[config.mk]
export PLATFORM = ihp-sg13g2
export DESIGN_NAME = tdoa_capture_arbiter
export DESIGN_NICKNAME = d
export VERILOG_FILES = /design/src/rtl/tdoa_pkg.sv /design/src/rtl/tdoa_capture_arbiter_rr_arbiter.sv /design/src/rtl/tdoa_capture_arbiter.sv
export SDC_FILE = /design/constraint.sdc
export NUM_CORES = 1
export LEC_CHECK = 0
export BUFFER_PORTS_ARGS = -buffer_cell sg13g2_buf_2
export CAP_MARGIN = 20
export CORE_UTILIZATION = 40
export DETAILED_ROUTE_END_ITERATION = 10
export GPL_TIMING_DRIVEN = 0
export PLACE_DENSITY = 0.78
export SYNTH_ARGS = -nofsm -noshare
export SYNTH_HDL_FRONTEND = slang
export SYNTH_SLANG_ARGS = --single-unit
[constraint.sdc]
create_clock -name clk -period 1.55 [get_ports clk]
set_input_delay 0.2325 -clock clk [delete_from_list [all_inputs] [get_ports clk]]
set_output_delay 0.2325 -clock clk [all_outputs]
set_load 0.05 [all_outputs]
[src/rtl/tdoa_pkg.sv]
// Shared types and defaults for the TDOA capture arbiter.
// Holds the FSM encoding, default sizes and a constant clog2 helper.
package tdoa_pkg;

  localparam int DEF_N_CH     = 4;
  localparam int DEF_TS_W     = 32;
  localparam int DEF_FRAME_TO = 1024;

  typedef enum logic [1:0] {
    ST_IDLE,
    ST_OPEN,
    ST_PRESENT,
    ST_CLOSE
  } state_t;

  // Never returns less than 1 so single-entry fields stay legal.
  function automatic int clog2(input int v);
    int r;
    r = 0;
    for (int i = 0; i < 31; i++) begin
      if ((1 << i) < v) r = i + 1;
    end
    return (r < 1) ? 1 : r;
  endfunction

endpackage

[src/rtl/tdoa_capture_arbiter_rr_arbiter.sv]
// Combinational round-robin arbiter: search starts just above ptr.
// Produces a one-hot grant, its index and an any-request flag.
module rr_arbiter
  import tdoa_pkg::*;
#(
  parameter  int N  = DEF_N_CH,
  localparam int IW = clog2(N)
) (
  input  logic [N-1:0]  req,
  input  logic [IW-1:0] ptr,
  output logic [N-1:0]  gnt,
  output logic [IW-1:0] idx,
  output logic          any
);

  logic [IW-1:0] c;

  always_comb begin
    gnt = '0;
    idx = '0;
    any = 1'b0;
    c   = '0;
    for (int i = 1; i <= N; i++) begin
      c = IW'((int'(ptr) + i) % N);
      if (!any && req[c]) begin
        any    = 1'b1;
        gnt[c] = 1'b1;
        idx    = c;
      end
    end
  end

endmodule

[src/rtl/tdoa_capture_arbiter.sv]
// Round-robin capture of timer events into frames for TDOA processing.
// Define TDOA_ARB_REL_TIME_EN to emit times relative to frame start.
module tdoa_capture_arbiter
  import tdoa_pkg::*;
#(
  parameter  int N_CH     = DEF_N_CH,
  parameter  int TS_W     = DEF_TS_W,
  parameter  int FRAME_TO = DEF_FRAME_TO,
  localparam int CH_W     = clog2(N_CH),
  localparam int CNT_W    = clog2(FRAME_TO + 1)
) (
  input  logic                   clk,
  input  logic                   rst,
  input  logic [N_CH-1:0]        ch_valid,
  input  logic [N_CH*TS_W-1:0]   ch_time,
  output logic [N_CH-1:0]        ch_ack,
  output logic                   out_valid,
  input  logic                   out_ready,
  output logic [CH_W-1:0]        out_ch,
  output logic [TS_W-1:0]        out_time,
  output logic                   frame_done,
  output logic [N_CH-1:0]        frame_mask
);

  localparam logic [CNT_W-1:0] TO      = CNT_W'(FRAME_TO);
  localparam logic [CH_W-1:0]  PTR_RST = CH_W'(N_CH - 1);

  state_t            state;
  logic [N_CH-1:0]   seen;
  logic [N_CH-1:0]   elig;
  logic [N_CH-1:0]   gnt;
  logic [CH_W-1:0]   ptr;
  logic [CH_W-1:0]   gidx;
  logic              gany;
  logic [CNT_W-1:0]  cnt;
  logic              timeout;
  logic              hs;
  logic              can_grant;
  logic              opening;
  logic [TS_W-1:0]   gtime;
  logic [TS_W-1:0]   word_time;

  assign elig      = ch_valid & ~seen;
  assign timeout   = (cnt >= TO);
  assign hs        = out_valid && out_ready;
  assign gtime     = ch_time[int'(gidx)*TS_W +: TS_W];
  assign opening   = (state == ST_IDLE);
  assign can_grant = gany &&
                     (opening || (state == ST_OPEN && !timeout));

  rr_arbiter #(
    .N (N_CH)
  ) u_arb (
    .req (elig),
    .ptr (ptr),
    .gnt (gnt),
    .idx (gidx),
    .any (gany)
  );

`ifdef TDOA_ARB_REL_TIME_EN
  // Base is the first timestamp of the frame; subtraction wraps mod 2^TS_W.
  logic [TS_W-1:0] base;

  always_ff @(posedge clk) begin
    if (rst) begin
      base <= '0;
    end else if (can_grant && opening) begin
      base <= gtime;
    end
  end

  assign word_time = opening ? '0 : (gtime - base);
`else
  assign word_time = gtime;
`endif

  always_ff @(posedge clk) begin
    if (rst) begin
      state      <= ST_IDLE;
      seen       <= '0;
      cnt        <= '0;
      ptr        <= PTR_RST;
      ch_ack     <= '0;
      out_valid  <= 1'b0;
      out_ch     <= '0;
      out_time   <= '0;
      frame_done <= 1'b0;
      frame_mask <= '0;
    end else begin
      ch_ack     <= '0;
      frame_done <= 1'b0;
      frame_mask <= '0;
      if ((state == ST_OPEN || state == ST_PRESENT) && !timeout) begin
        cnt <= cnt + 1'b1;
      end
      unique case (state)
        ST_IDLE, ST_OPEN: begin
          if (can_grant) begin
            out_valid <= 1'b1;
            out_ch    <= gidx;
            out_time  <= word_time;
            ch_ack    <= gnt;
            seen      <= seen | gnt;
            ptr       <= gidx;
            state     <= ST_PRESENT;
            if (opening) cnt <= CNT_W'(1);
          end else if (state == ST_OPEN && timeout) begin
            frame_done <= 1'b1;
            frame_mask <= seen;
            state      <= ST_CLOSE;
          end
        end
        ST_PRESENT: begin
          // The held word always completes before the frame may close.
          if (hs) begin
            out_valid <= 1'b0;
            if ((&seen) || timeout) begin
              frame_done <= 1'b1;
              frame_mask <= seen;
              state      <= ST_CLOSE;
            end else begin
              state <= ST_OPEN;
            end
          end
        end
        ST_CLOSE: begin
          seen  <= '0;
          cnt   <= '0;
          state <= ST_IDLE;
        end
        default: state <= ST_IDLE;
      endcase
    end
  end

endmodule

==> results of run 1 <==
==> final cells by class <==
class | instances | area, um2 | area share (%)
Inverter | 16 | 88.9 | 0.950
Clock buffer | 17 | 392 | 4.19
Buffer | 34 | 412 | 4.40
Timing Repair Buffer | 219 | 1970 | 21.1
Multi-Input combinational cell | 282 | 2940 | 31.4
Clock inverter | 1 | 5.44 | 0.0582
Sequential cell | 63 | 3090 | 33.0
Tie cell | 63 | 457 | 4.89
==> cells in the mapped netlist (6+ instances only) <==
cell,n,share of area (%)
buf_1,10,1.1
o21ai_1,42,5.8
nand3_1,6,0.83
xnor2_1,10,2.2
a21oi_1,49,6.8
a221oi_1,38,8.4
a22oi_1,34,5.6
dfrbpq_1,63,47
inv_1,16,1.3
and2_1,37,5.1
nor2_1,22,2.4
buf_2,10,1.4
nand2_1,8,0.89
buf_4,9,2.0
==> power groups by stage <==
stage | sequential, W | clock, W | combinational (W)
CTS | 0.00244 | 0.00126 | 0.00108
global placement | 0.00246 | 0 | 0.00100
detailed placement | 0.00246 | 0 | 0.00107
floorplan | 0.00265 | 0 | 0.000458
global route | 0.00245 | 0.00133 | 0.00120
finish | 0.00244 | 0.00123 | 0.00112
==> critical path, delay by kind of cell, from the launching register on <==
kind / cells / cell delay [ns]
compound gates: 3 / 0.42
simple gates: 1 / 0.08
flops: 1 / 0.24
buf+inv: 5 / 0.60
==> kinds of logic after synthesis <==
logic type,Yosys count
flops,63
simple gates,105
compound gates,166
xor+xnor,11
buf+inv,50
other cells,1
==> routing by layer <==
layer   wire [um]  track usage (%)  vias up  part of all wire [%]
Metal1          -                -     2058                     -
Metal2      10200             24.9     1867                    52
Metal4        835           0.0173        0                   4.3
Metal5          0                0        -                     0
Metal3       8400             15.2      141                    43
==> cells in the final DEF, fill, tap and decap left out, types with 2 or more instances in the layout <==
master,synthesis,final
a21oi_1,49,49
a21oi_2,2,2
a221oi_1,38,38
a22oi_1,34,34
and2_1,37,37
and3_1,2,2
buf_1,10,31
buf_2,10,205
buf_4,9,12
buf_8,5,22
dfrbpq_1,63,61
dfrbpq_2,0,2
inv_1,16,16
nand2_1,8,8
nand2b_1,4,4
nand3_1,6,6
nand3b_1,2,2
nand4_1,4,4
nor2_1,22,22
nor2b_1,2,2
nor2b_2,3,3
nor3_1,5,5
nor4_2,2,2
o21ai_1,42,42
or3_1,2,2
tiehi,1,63
xnor2_1,10,10
==> through the flow <==
| step | TNS (ns) | utilization (%) | hold slack [ns] |
|---|---|---|---|
| floorplan | 0 | - | 0.285 |
| global placement | 0 | 54.2 | 0.286 |
| detailed placement | -8.89 | 55.6 | 0.291 |
| CTS | 0 | 58.3 | 0.0779 |
| global route | -0.0980 | 59.0 | 0.0652 |
| finish | 0 | 59.0 | 0.0880 |
==> flip-flops by register name, indices dropped and copies added, names as in the netlist <==
register / cells
seen: 4
out_ch: 2
frame_mask: 4
ch_ack: 4
cnt: 11
frame_done: 1
out_time: 32
out_valid: 1
state: 2
ptr: 2
==> worst max path at each step <==
stage	from	end	slack [ns]
after detailed placement	ch_valid[2]	out_time[14]$_SDFFE_PP0P_	-0.35
final	cnt[10]$_SDFF_PP0_	out_time[14]$_SDFFE_PP0P_	0.09
after global placement	ch_valid[1]	out_time[14]$_SDFFE_PP0P_	0.17
after global routing	seen[0]$_SDFFE_PP0P_	out_time[10]$_SDFFE_PP0P_	-0.04
after CTS	seen[1]$_SDFFE_PP0P_	out_time[14]$_SDFFE_PP0P_	0.005
after floorplan	ch_valid[3]	out_time[19]$_SDFFE_PP0P_	0.43
==> what timing repair did <==
action,4_1_cts,5_1_grt
pin swaps,2,4
gates resized for setup,6,18
setup buffers,2,8
endpoints found under the setup margin,35,34
==> results.py, run 1 <==
metrics = {
    "outcome": {
        "status": "finished, violations left",
        "violations": "max-fanout violations",
    },
    "synthesis": {
        "ys_seq_elements": 63,
        "synth_area_per_cell_um2": 16.5,
        "synth_comb_area_leader": "compound AO/OA/AOI/OAI gates",
        "synth_compound_area_share_pct": 27.4,
        "ys_seq_area_share_pct": 47.3,
        "synth-simple-area-share_pct": 15.1,
        "syn_inst": 396,
        "synth_ff_type": "dfrbpq_1",
        "synth_warnings": 1,
        "yosysUniqueCellTypes": 34,
        "syn_area_um2": 6530,
        "synth_xor_area_share_pct": 2.45,
        "synthMuxAreaShare_pct": 0,
    },
    "hold_path": {
        "worstHoldStart": "rst",
        "worst_hold_path_type": "input port to flop",
        "worst_hold_path.endpoint": "out_ch[1]$_SDFFE_PP0P_",
        "hold_depth": 2,
    },
    "timing": {
        "hold_viol_final": 0,
        "worstMarginPinSlew_ns": 0.309,
        "setup_slack_ns": 0.0855,
        "max_freq_mhz": 683,
        "setup_viol": 0,
        "slew_headroom_pct": 87.7,
        "min_period_ns": 1.46,
        "fin_worst_skew_ns": 0.00724,
        "drv_fanout": 1,
        "drv_slew": 0,
        "min_period_over_period_pct": 94.5,
    },
    "global_route": {
        "track_usage_pct": 9.78,
        "grt_pass1_vias": 4118,
        "grt_pass1_wl_mm": 28.6,
        "antenna_found_initial": 0,
        "gr-total-overflow": 0,
        "grt_max_degree": 17,
    },
    "detailed_routing": {
        "routed_via_density": 5.85,
        "finalWirelength_mm": 19.4,
        "drt-initial-drc-count": 305,
        "drcViolationCount": 0,
        "drtPass1Iterations": 4,
        "wire_per_inst_um": 27.9,
        "via_count": 4066,
        "detail-route-antenna-nets": 0,
    },
    "clock_network": {
        "insertion_delay_ns": 0.33,
        "clock_path_buffers": 2,
        "cts_tree": "done",
        "cts-root-buf": "buf_4",
        "htreeDepth": 4,
        "cts_buffers": 17,
        "clk_pin_slew_ns": 0.03,
        "cts_num_sinks": 63,
        "cts_hold_buf": 0,
    },
    "finish": {
        "instances_no_fill": 695,
        "drive_gt1_share_pct": 36.1,
        "diodes": 0,
        "finalInstanceArea_um2": 9360,
        "num-fill-cells": 888,
        "layout.nets": 831,
        "syn2layout_area_growth_pct": 43.3,
    },
    "floorplan": {
        "core-area_um2": 15900,
        "ios": 179,
        "nWellTaps": 0,
        "die_h_um": 163,
        "start_util_pct": 41.2,
        "dieArea_um2": 26500,
        "core.rowCount": 33,
        "fp.dieW_um": 163,
    },
    "placement": {
        "dp_slack_ns": -0.347,
        "gp_congestion": 0.607,
        "dp_cells": 667,
        "port_buffers": 178,
        "placed_cell_area_um2": 8820,
        "hpwl_mm": 16.0,
    },
    "setup_path": {
        "endpoint_kind": "flop",
        "r2r_slack_ns": 0.09,
        "r2r_start": "cnt[10]$_SDFF_PP0_",
        "slowest_delay_ns": 0.24,
        "ff2ff_path_depth": 9,
        "r2r_end": "out_time[14]$_SDFFE_PP0P_",
        "critical_path_class": "flop to flop",
        "crit_arrival_ns": 1.66,
        "path_cells": "a21oi_2 > buf_1 > nand2b_1 > buf_8 > buf_2 > buf_8 > buf_2 > a221oi_1 > a21oi_1",
        "critPathLaunchType": "flop",
        "cp_slowest_cell": "dfrbpq_1",
        "critical_path_required_ns": 1.75,
        "path_max_fanout": 8,
    },
    "pwr": {
        "clkPwrFrac_pct": 25.7,
        "seq_power_share_pct": 50.9,
        "power_density_nw_per_um2": 513,
        "irDropWorstVdd_uv": 4760,
        "comb_power_share_pct": 23.3,
        "switching_power_w": 0.00120,
        "total_power_w": 0.00480,
        "p_int_w": 0.00360,
        "p_leak_nw": 463,
        "sw_frac_of_total_pct": 25.0,
    },
    "run": {
        "cap_violations": 0,
    },
}
No activity file was read; power rests on OpenSTA's default activity.
==> run 2, diff against run 1 <==
Settings changed: ABC_AREA set to 1, PLACE_DENSITY 0.78 to 0.75.
==> run 2 against run 1 <==
The run ends with max-fanout violations, negative setup slack unresolved. Via count is 16% higher. Largest cell class is now multi-input combinational cells. First-iteration DRC count is 27% lower. Area after synthesis is 17% higher. Clock skew is 0.0056 ns higher. Cell area is 22% higher. Core utilization is 2.3 points higher. Synthesized cell count is 45% higher. Wire length is 15% higher. Non-clock buffer count is 35 higher. Critical path depth is 7 higher.
==> results.py, run 2 <==
metrics = {
    "floorplan": {
        "core-area_um2": 18700,
        "ios": 179,
        "core.rowCount": 36,
        "die_h_um": 173,
        "start_util_pct": 40.8,
        "nWellTaps": 0,
        "dieArea_um2": 29900,
        "fp.dieW_um": 173,
    },
    "synthesis": {
        "yosysUniqueCellTypes": 29,
        "syn_area_um2": 7620,
        "yosys.area.top_type": "dfrbpq_1",
        "synth_area_per_cell_um2": 13.2,
        "synth_ff_type": "dfrbpq_1",
        "ys_seq_area_share_pct": 40.5,
        "synth_most_common_cell": "nand2_1",
        "synthTopCellsByArea": "dfrbpq_1, nand2_1, nand3_1",
        "synthTopCellsByCount": "nand2_1, nand3_1, dfrbpq_1",
        "syn_inst": 575,
        "ys_seq_elements": 63,
        "synth_top_area_share_pct": 40.5,
        "synth_warnings": 1,
    },
    "global_route": {
        "grt_pass1_vias": 4916,
        "grt_pass1_wl_mm": 33.2,
        "grt_max_degree": 17,
        "track_usage_pct": 9.89,
        "gr-total-overflow": 0,
        "antenna_found_initial": 0,
    },
    "detailed_routing": {
        "detail-route-antenna-nets": 0,
        "metal3_wirelength_mm": 10.4,
        "drcViolationCount": 0,
        "routed_via_density": 5.21,
        "wl_metal2_mm": 11.2,
        "drtPass1Iterations": 4,
        "via_count": 4729,
        "drt-initial-drc-count": 224,
        "wire_per_inst_um": 24.5,
        "route.metal4.wl_um": 631,
        "finalWirelength_mm": 22.2,
    },
    "hold_path": {
        "worst_hold_path_type": "input port to flop",
    },
    "timing": {
        "setup_slack_ns": -0.118,
        "drv_fanout": 1,
        "drv_slew": 0,
        "min_period_ns": 1.67,
        "setup_viol": 32,
        "slew_headroom_pct": 90.3,
        "min_period_over_period_pct": 108,
        "max_freq_mhz": 600,
        "rsz0062_at_grt": "yes",
        "hold_viol_final": 0,
        "fin_worst_skew_ns": 0.0128,
        "worstMarginPinSlew_ns": 0.243,
        "tns_ns": -2.21,
    },
    "clock_network": {
        "cts_buffers": 17,
        "clock_path_buffers": 2,
        "htreeDepth": 4,
        "cts_hold_buf": 0,
        "cts-root-buf": "buf_4",
        "clk_pin_slew_ns": 0.03,
        "cts_tree": "done",
        "cts_num_sinks": 63,
        "insertion_delay_ns": 0.34,
    },
    "setup_path": {
        "cpLargestDelayFamily": "simple AND/OR/NAND/NOR gates",
        "slowest_delay_ns": 0.20,
        "path_max_fanout": 6,
        "cp_common_cell": "nand2_2",
        "cp_num_buf_inv": 5,
        "cp_slowest_cell": "dfrbpq_2",
        "critPathLaunchType": "flop",
        "path_cells": "buf_8 > xnor2_1 > nand3_1 > nand2_2 > buf_1 > nand2_2 > nand2_2 > nand2_2 > buf_8 > buf_16 > buf_8 > nand2b_1 > nand3_1 > nand2_1 > nand2_1 > nand2_1",
        "endpoint_kind": "flop",
        "critical_path_required_ns": 1.76,
        "crit_arrival_ns": 1.88,
        "critical_path_class": "flop to flop",
    },
    "outcome": {
        "status": "finished, violations left",
        "violations": "max-fanout violations, negative setup slack",
    },
    "finish": {
        "drive_gt1_share_pct": 35.4,
        "final_cell_mix": "buf_2, nand2_1, nand3_1",
        "largest_register_ffs": 32,
        "diodes": 0,
        "layout.nets": 1043,
        "regMostFlops": "out_time",
        "mostFrequentLayoutCell": "buf_2",
        "fin_util_pct": 61.3,
        "largestRegisters": "out_time (32), cnt (11)",
        "syn2layout_area_growth_pct": 50.3,
    },
    "placement": {
        "gp_congestion": 0.588,
        "hpwl_mm": 17.3,
        "port_buffers": 177,
    },
    "run": {
        "cap_violations": 0,
    },
}
run 2: changes by cell type after synthesis, sizes merged, moves of 9 or more:
cell / change
nand3b: +9
inv: +11
a221oi: -38
and2: -36
a22oi: -34
nor2: +19
nand3: +83
nor2b: +33
nand2b: +22
nand2: +146
a21oi: -20
run 2: logic make-up (layout without fill, tap and decap cells):
| group | Yosys count | in the layout | share of synthesized area (%) |
|---|---|---|---|
| AO/OA/AOI/OAI | 69 | 69 | 8.26 |
| XOR/XNOR | 2 | 2 | 0.381 |
| buffers and inverters | 63 | 333 | 8.34 |
| flip-flops | 63 | 63 | 40.5 |
| other | 1 | 63 | 0.0953 |
| AND/OR/NAND/NOR | 377 | 377 | 42.4 |
run 2: cell type report:
type | count | area (um2)
buffer | 34 | 533
clock buffer | 17 | 392
clock inverter | 1 | 5.44
tie | 63 | 457
fill | 1033 | 7230
multi-input combinational | 448 | 4010
inverter | 27 | 174
timing repair buffer | 254 | 2790
sequential | 63 | 3090
run 2: tightest hold or removal path, cell delays in order:
cell     delay (ns)
buf_2          0.06
nand2_1        0.03
nand3_1        0.06
nor2b_1        0.07
run 2: layer usage:
layer | share of wire, % | vias to the layer above | track usage [%]
Metal5 | 0.031 | - | 0
Metal2 | 50 | 2081 | 23.5
Metal4 | 2.8 | 2 | 0.300
Metal3 | 47 | 108 | 16.5
Metal1 | - | 2538 | -
run 2: final timing paths:
kind	from	end	slack (ns)	cells after the start
max	ptr[0]$_SDFFE_PP1P_	out_time[17]$_SDFFE_PP0P_	-0.12	16
max reg2reg	ptr[0]$_SDFFE_PP1P_	out_time[17]$_SDFFE_PP0P_	-0.12	16
min reg2reg	seen[2]$_SDFFE_PP0P_	frame_mask[2]$_SDFF_PP0_	0.30	2
min	ch_time[111]	out_time[15]$_SDFFE_PP0P_	0.15	4
run 2: repair_timing:
item / in CTS / in global routing
gates resized for setup: 92 / 49
pin swaps: 33 / 42
setup buffers: 39 / 13
endpoints found under the setup margin: 53 / 49
run 2: stage by stage:
| stage | worst slack, ns | instances | instance area (um2) | hold WS, ns |
|---|---|---|---|---|
| finish | -0.118 | 907 | 11500 | 0.149 |
| global route | -0.243 | 907 | 11500 | 0.130 |
| CTS | -0.0780 | 904 | 11100 | 0.139 |
| detailed placement | -0.766 | 848 | 9920 | 0.297 |
| global placement | -0.0785 | 814 | 9670 | 0.292 |
| floorplan | 0.155 | 637 | 8070 | 0.276 |
Power of run 2 is not shown: default switching activity piles up to over one toggle a cycle in this logic, so the estimate is an artifact.
==> run 3, diff against run 2 <==
Settings changed: CORE_UTILIZATION 40 to 51, GPL_TIMING_DRIVEN 0 to 1, PLACE_DENSITY 0.75 to 0.91.
==> run 3 against run 2 <==
The flow still finishes with violations (max-fanout violations, negative setup slack). Non-clock buffer count is 12 higher. Clock skew is 0.0050 ns lower. Worst hold slack worse by 0.062 ns. Critical endpoint is now out_time[21]$_SDFFE_PP0P_. Global-route usage is 1.9 points higher. Sequential share of layout area is 0.094 points higher.
==> results.py, run 3 (same netlist as run 2, synthesis figures left out) <==
metrics = {
    "timing": {
        "slew_headroom_pct": 91.4,
        "drv_slew": 0,
        "min_period_ns": 1.81,
        "fin_worst_skew_ns": 0.00779,
        "whs_ns": 0.0870,
        "hold_viol_final": 0,
        "setup_slack_ns": -0.262,
        "max_freq_mhz": 552,
        "tns_ns": -7.60,
        "drv_fanout": 1,
        "worstMarginPinSlew_ns": 0.216,
        "min_period_over_period_pct": 117,
        "setup_viol": 46,
        "rsz0062_at_grt": "yes",
    },
    "outcome": {
        "violations": "max-fanout violations, negative setup slack",
        "status": "finished, violations left",
    },
    "finish": {
        "final_cell_mix": "buf_2, nand2_1, nand3_1",
        "mostFrequentLayoutCell": "buf_2",
        "layout.nets": 1055,
        "syn2layout_area_growth_pct": 49.8,
        "fin_util_pct": 79.9,
        "drive_gt1_share_pct": 36.0,
        "diodes": 0,
        "largestRegisters": "out_time (32), cnt (11)",
        "regMostFlops": "out_time",
        "largest_register_ffs": 32,
        "num-fill-cells": 571,
        "instances_no_fill": 919,
    },
    "detailed_routing": {
        "drcViolationCount": 0,
        "wire_per_inst_um": 27.4,
        "drtPass1Iterations": 5,
        "routed_via_density": 5.95,
        "via_count": 5468,
        "detail-route-antenna-nets": 0,
        "drt-initial-drc-count": 609,
        "finalWirelength_mm": 25.2,
    },
    "clock_network": {
        "cts_hold_buf": 0,
        "cts-root-buf": "buf_4",
        "htreeDepth": 4,
        "insertion_delay_ns": 0.33,
        "clock_path_buffers": 2,
        "cts_buffers": 17,
        "clk_pin_slew_ns": 0.04,
        "cts_tree": "done",
        "cts_num_sinks": 63,
    },
    "hold_path": {
        "worst_hold_path.endpoint": "out_ch[1]$_SDFFE_PP0P_",
        "worstHoldStart": "rst",
        "hold_depth": 2,
        "worst_hold_path_type": "input port to flop",
    },
    "setup_path": {
        "critPathLaunchType": "flop",
        "r2r_slack_ns": -0.26,
        "crit_arrival_ns": 2.02,
        "r2r_start": "ptr[0]$_SDFFE_PP1P_",
        "critical_path_class": "flop to flop",
        "path_max_fanout": 8,
        "critical_path_required_ns": 1.76,
        "endpoint_kind": "flop",
        "ff2ff_path_depth": 11,
        "r2r_end": "out_time[21]$_SDFFE_PP0P_",
    },
    "floorplan": {
        "die_h_um": 157,
        "nWellTaps": 0,
        "dieArea_um2": 24700,
        "ios": 179,
        "start_util_pct": 53.3,
        "fp.dieW_um": 157,
        "core.rowCount": 31,
        "core-area_um2": 14300,
    },
    "pwr": {
        "power_density_nw_per_um2": 1110,
        "p_leak_nw": 284,
        "irDropWorstVdd_uv": 35100,
    },
    "placement": {
        "port_buffers": 178,
        "dp_cells": 854,
        "dp_slack_ns": -0.303,
        "hpwl_mm": 17.2,
        "gp_congestion": 0.593,
    },
    "global_route": {
        "grt_pass1_vias": 4912,
        "antenna_found_initial": 0,
        "track_usage_pct": 11.8,
        "grt_max_degree": 17,
        "gr-total-overflow": 0,
        "grt_pass1_wl_mm": 32.9,
    },
    "run": {
        "cap_violations": 0,
    },
}
[run 3: layout make-up]
| class | count | area [um2] | share of cell area (%) |
|---|---|---|---|
| clock buffers | 17 | 392 | 3.43 |
| flip-flops and latches | 63 | 3090 | 27.1 |
| clock inverters | 1 | 5.44 | 0.0477 |
| inverters | 27 | 185 | 1.62 |
| tie cells | 63 | 457 | 4.01 |
| multi-input cells | 448 | 4060 | 35.6 |
| repair buffers | 300 | 3220 | 28.2 |
[run 3: how the worst max path moves through the flow]
| stage | start | end | slack (ns) | depth (start not counted) |
|---|---|---|---|---|
| 5_1_grt | ptr[0]$_SDFFE_PP1P_ | out_time[8]$_SDFFE_PP0P_ | -0.37 | 15 |
| 4_1_cts | ptr[0]$_SDFFE_PP1P_ | out_time[8]$_SDFFE_PP0P_ | -0.02 | 12 |
| 2_1_floorplan | ptr[0]$_SDFFE_PP1P_ | out_time[0]$_SDFFE_PP0P_ | 0.16 | 15 |
| 3_5_place_dp | ptr[0]$_SDFFE_PP1P_ | out_time[10]$_SDFFE_PP0P_ | -0.30 | 15 |
| 6_report | ptr[0]$_SDFFE_PP1P_ | out_time[21]$_SDFFE_PP0P_ | -0.26 | 11 |
| 3_3_place_gp | ch_valid[0] | out_time[25]$_SDFFE_PP0P_ | 0.0003 | 11 |
[run 3: timing repair]
item                       in CTS  in global routing
pin swaps                      26                 44
resized for setup              33                100
setup endpoints to repair      38                 56
setup buffers                  30                 24
hold endpoints to repair        0                  0
[run 3: metal layers]
layer / wire length (um) / vias to the layer above / GRT usage, %
Metal1: - / 2559 / -
Metal2: 12400 / 2460 / 31.3
Metal3: 9580 / 439 / 16.5
Metal4: 3180 / 10 / 1.23
Metal5: 38 / - / 0
[run 3: where the power goes]
part | switching [W] | internal, W
Sequential | 0.000186 | 0.00291
Clock | 0.000477 | 0.000778
Combinational | 0.00454 | 0.00383
[run 3: per-stage QoR]
stage          instance area [um2]  total power (W)
3_3_place_gp                  9830          0.00855
5_1_grt                      11400           0.0134
4_1_cts                      10600           0.0106
2_1_floorplan                 8070          0.00739
3_5_place_dp                  9870          0.00886
6_report                     11400           0.0127
[run 3: critical path, cell delays in order (launching register included)]
cell and delay (ns):
dfrbpq_2 0.24, xnor2_1 0.21, nand3_1 0.23, nand2_2 0.11
nand3_1 0.14, nor2_2 0.10, nor2_2 0.08, nor2_2 0.17
buf_8 0.14, buf_1 0.08, nand3_1 0.09, nor2b_1 0.10
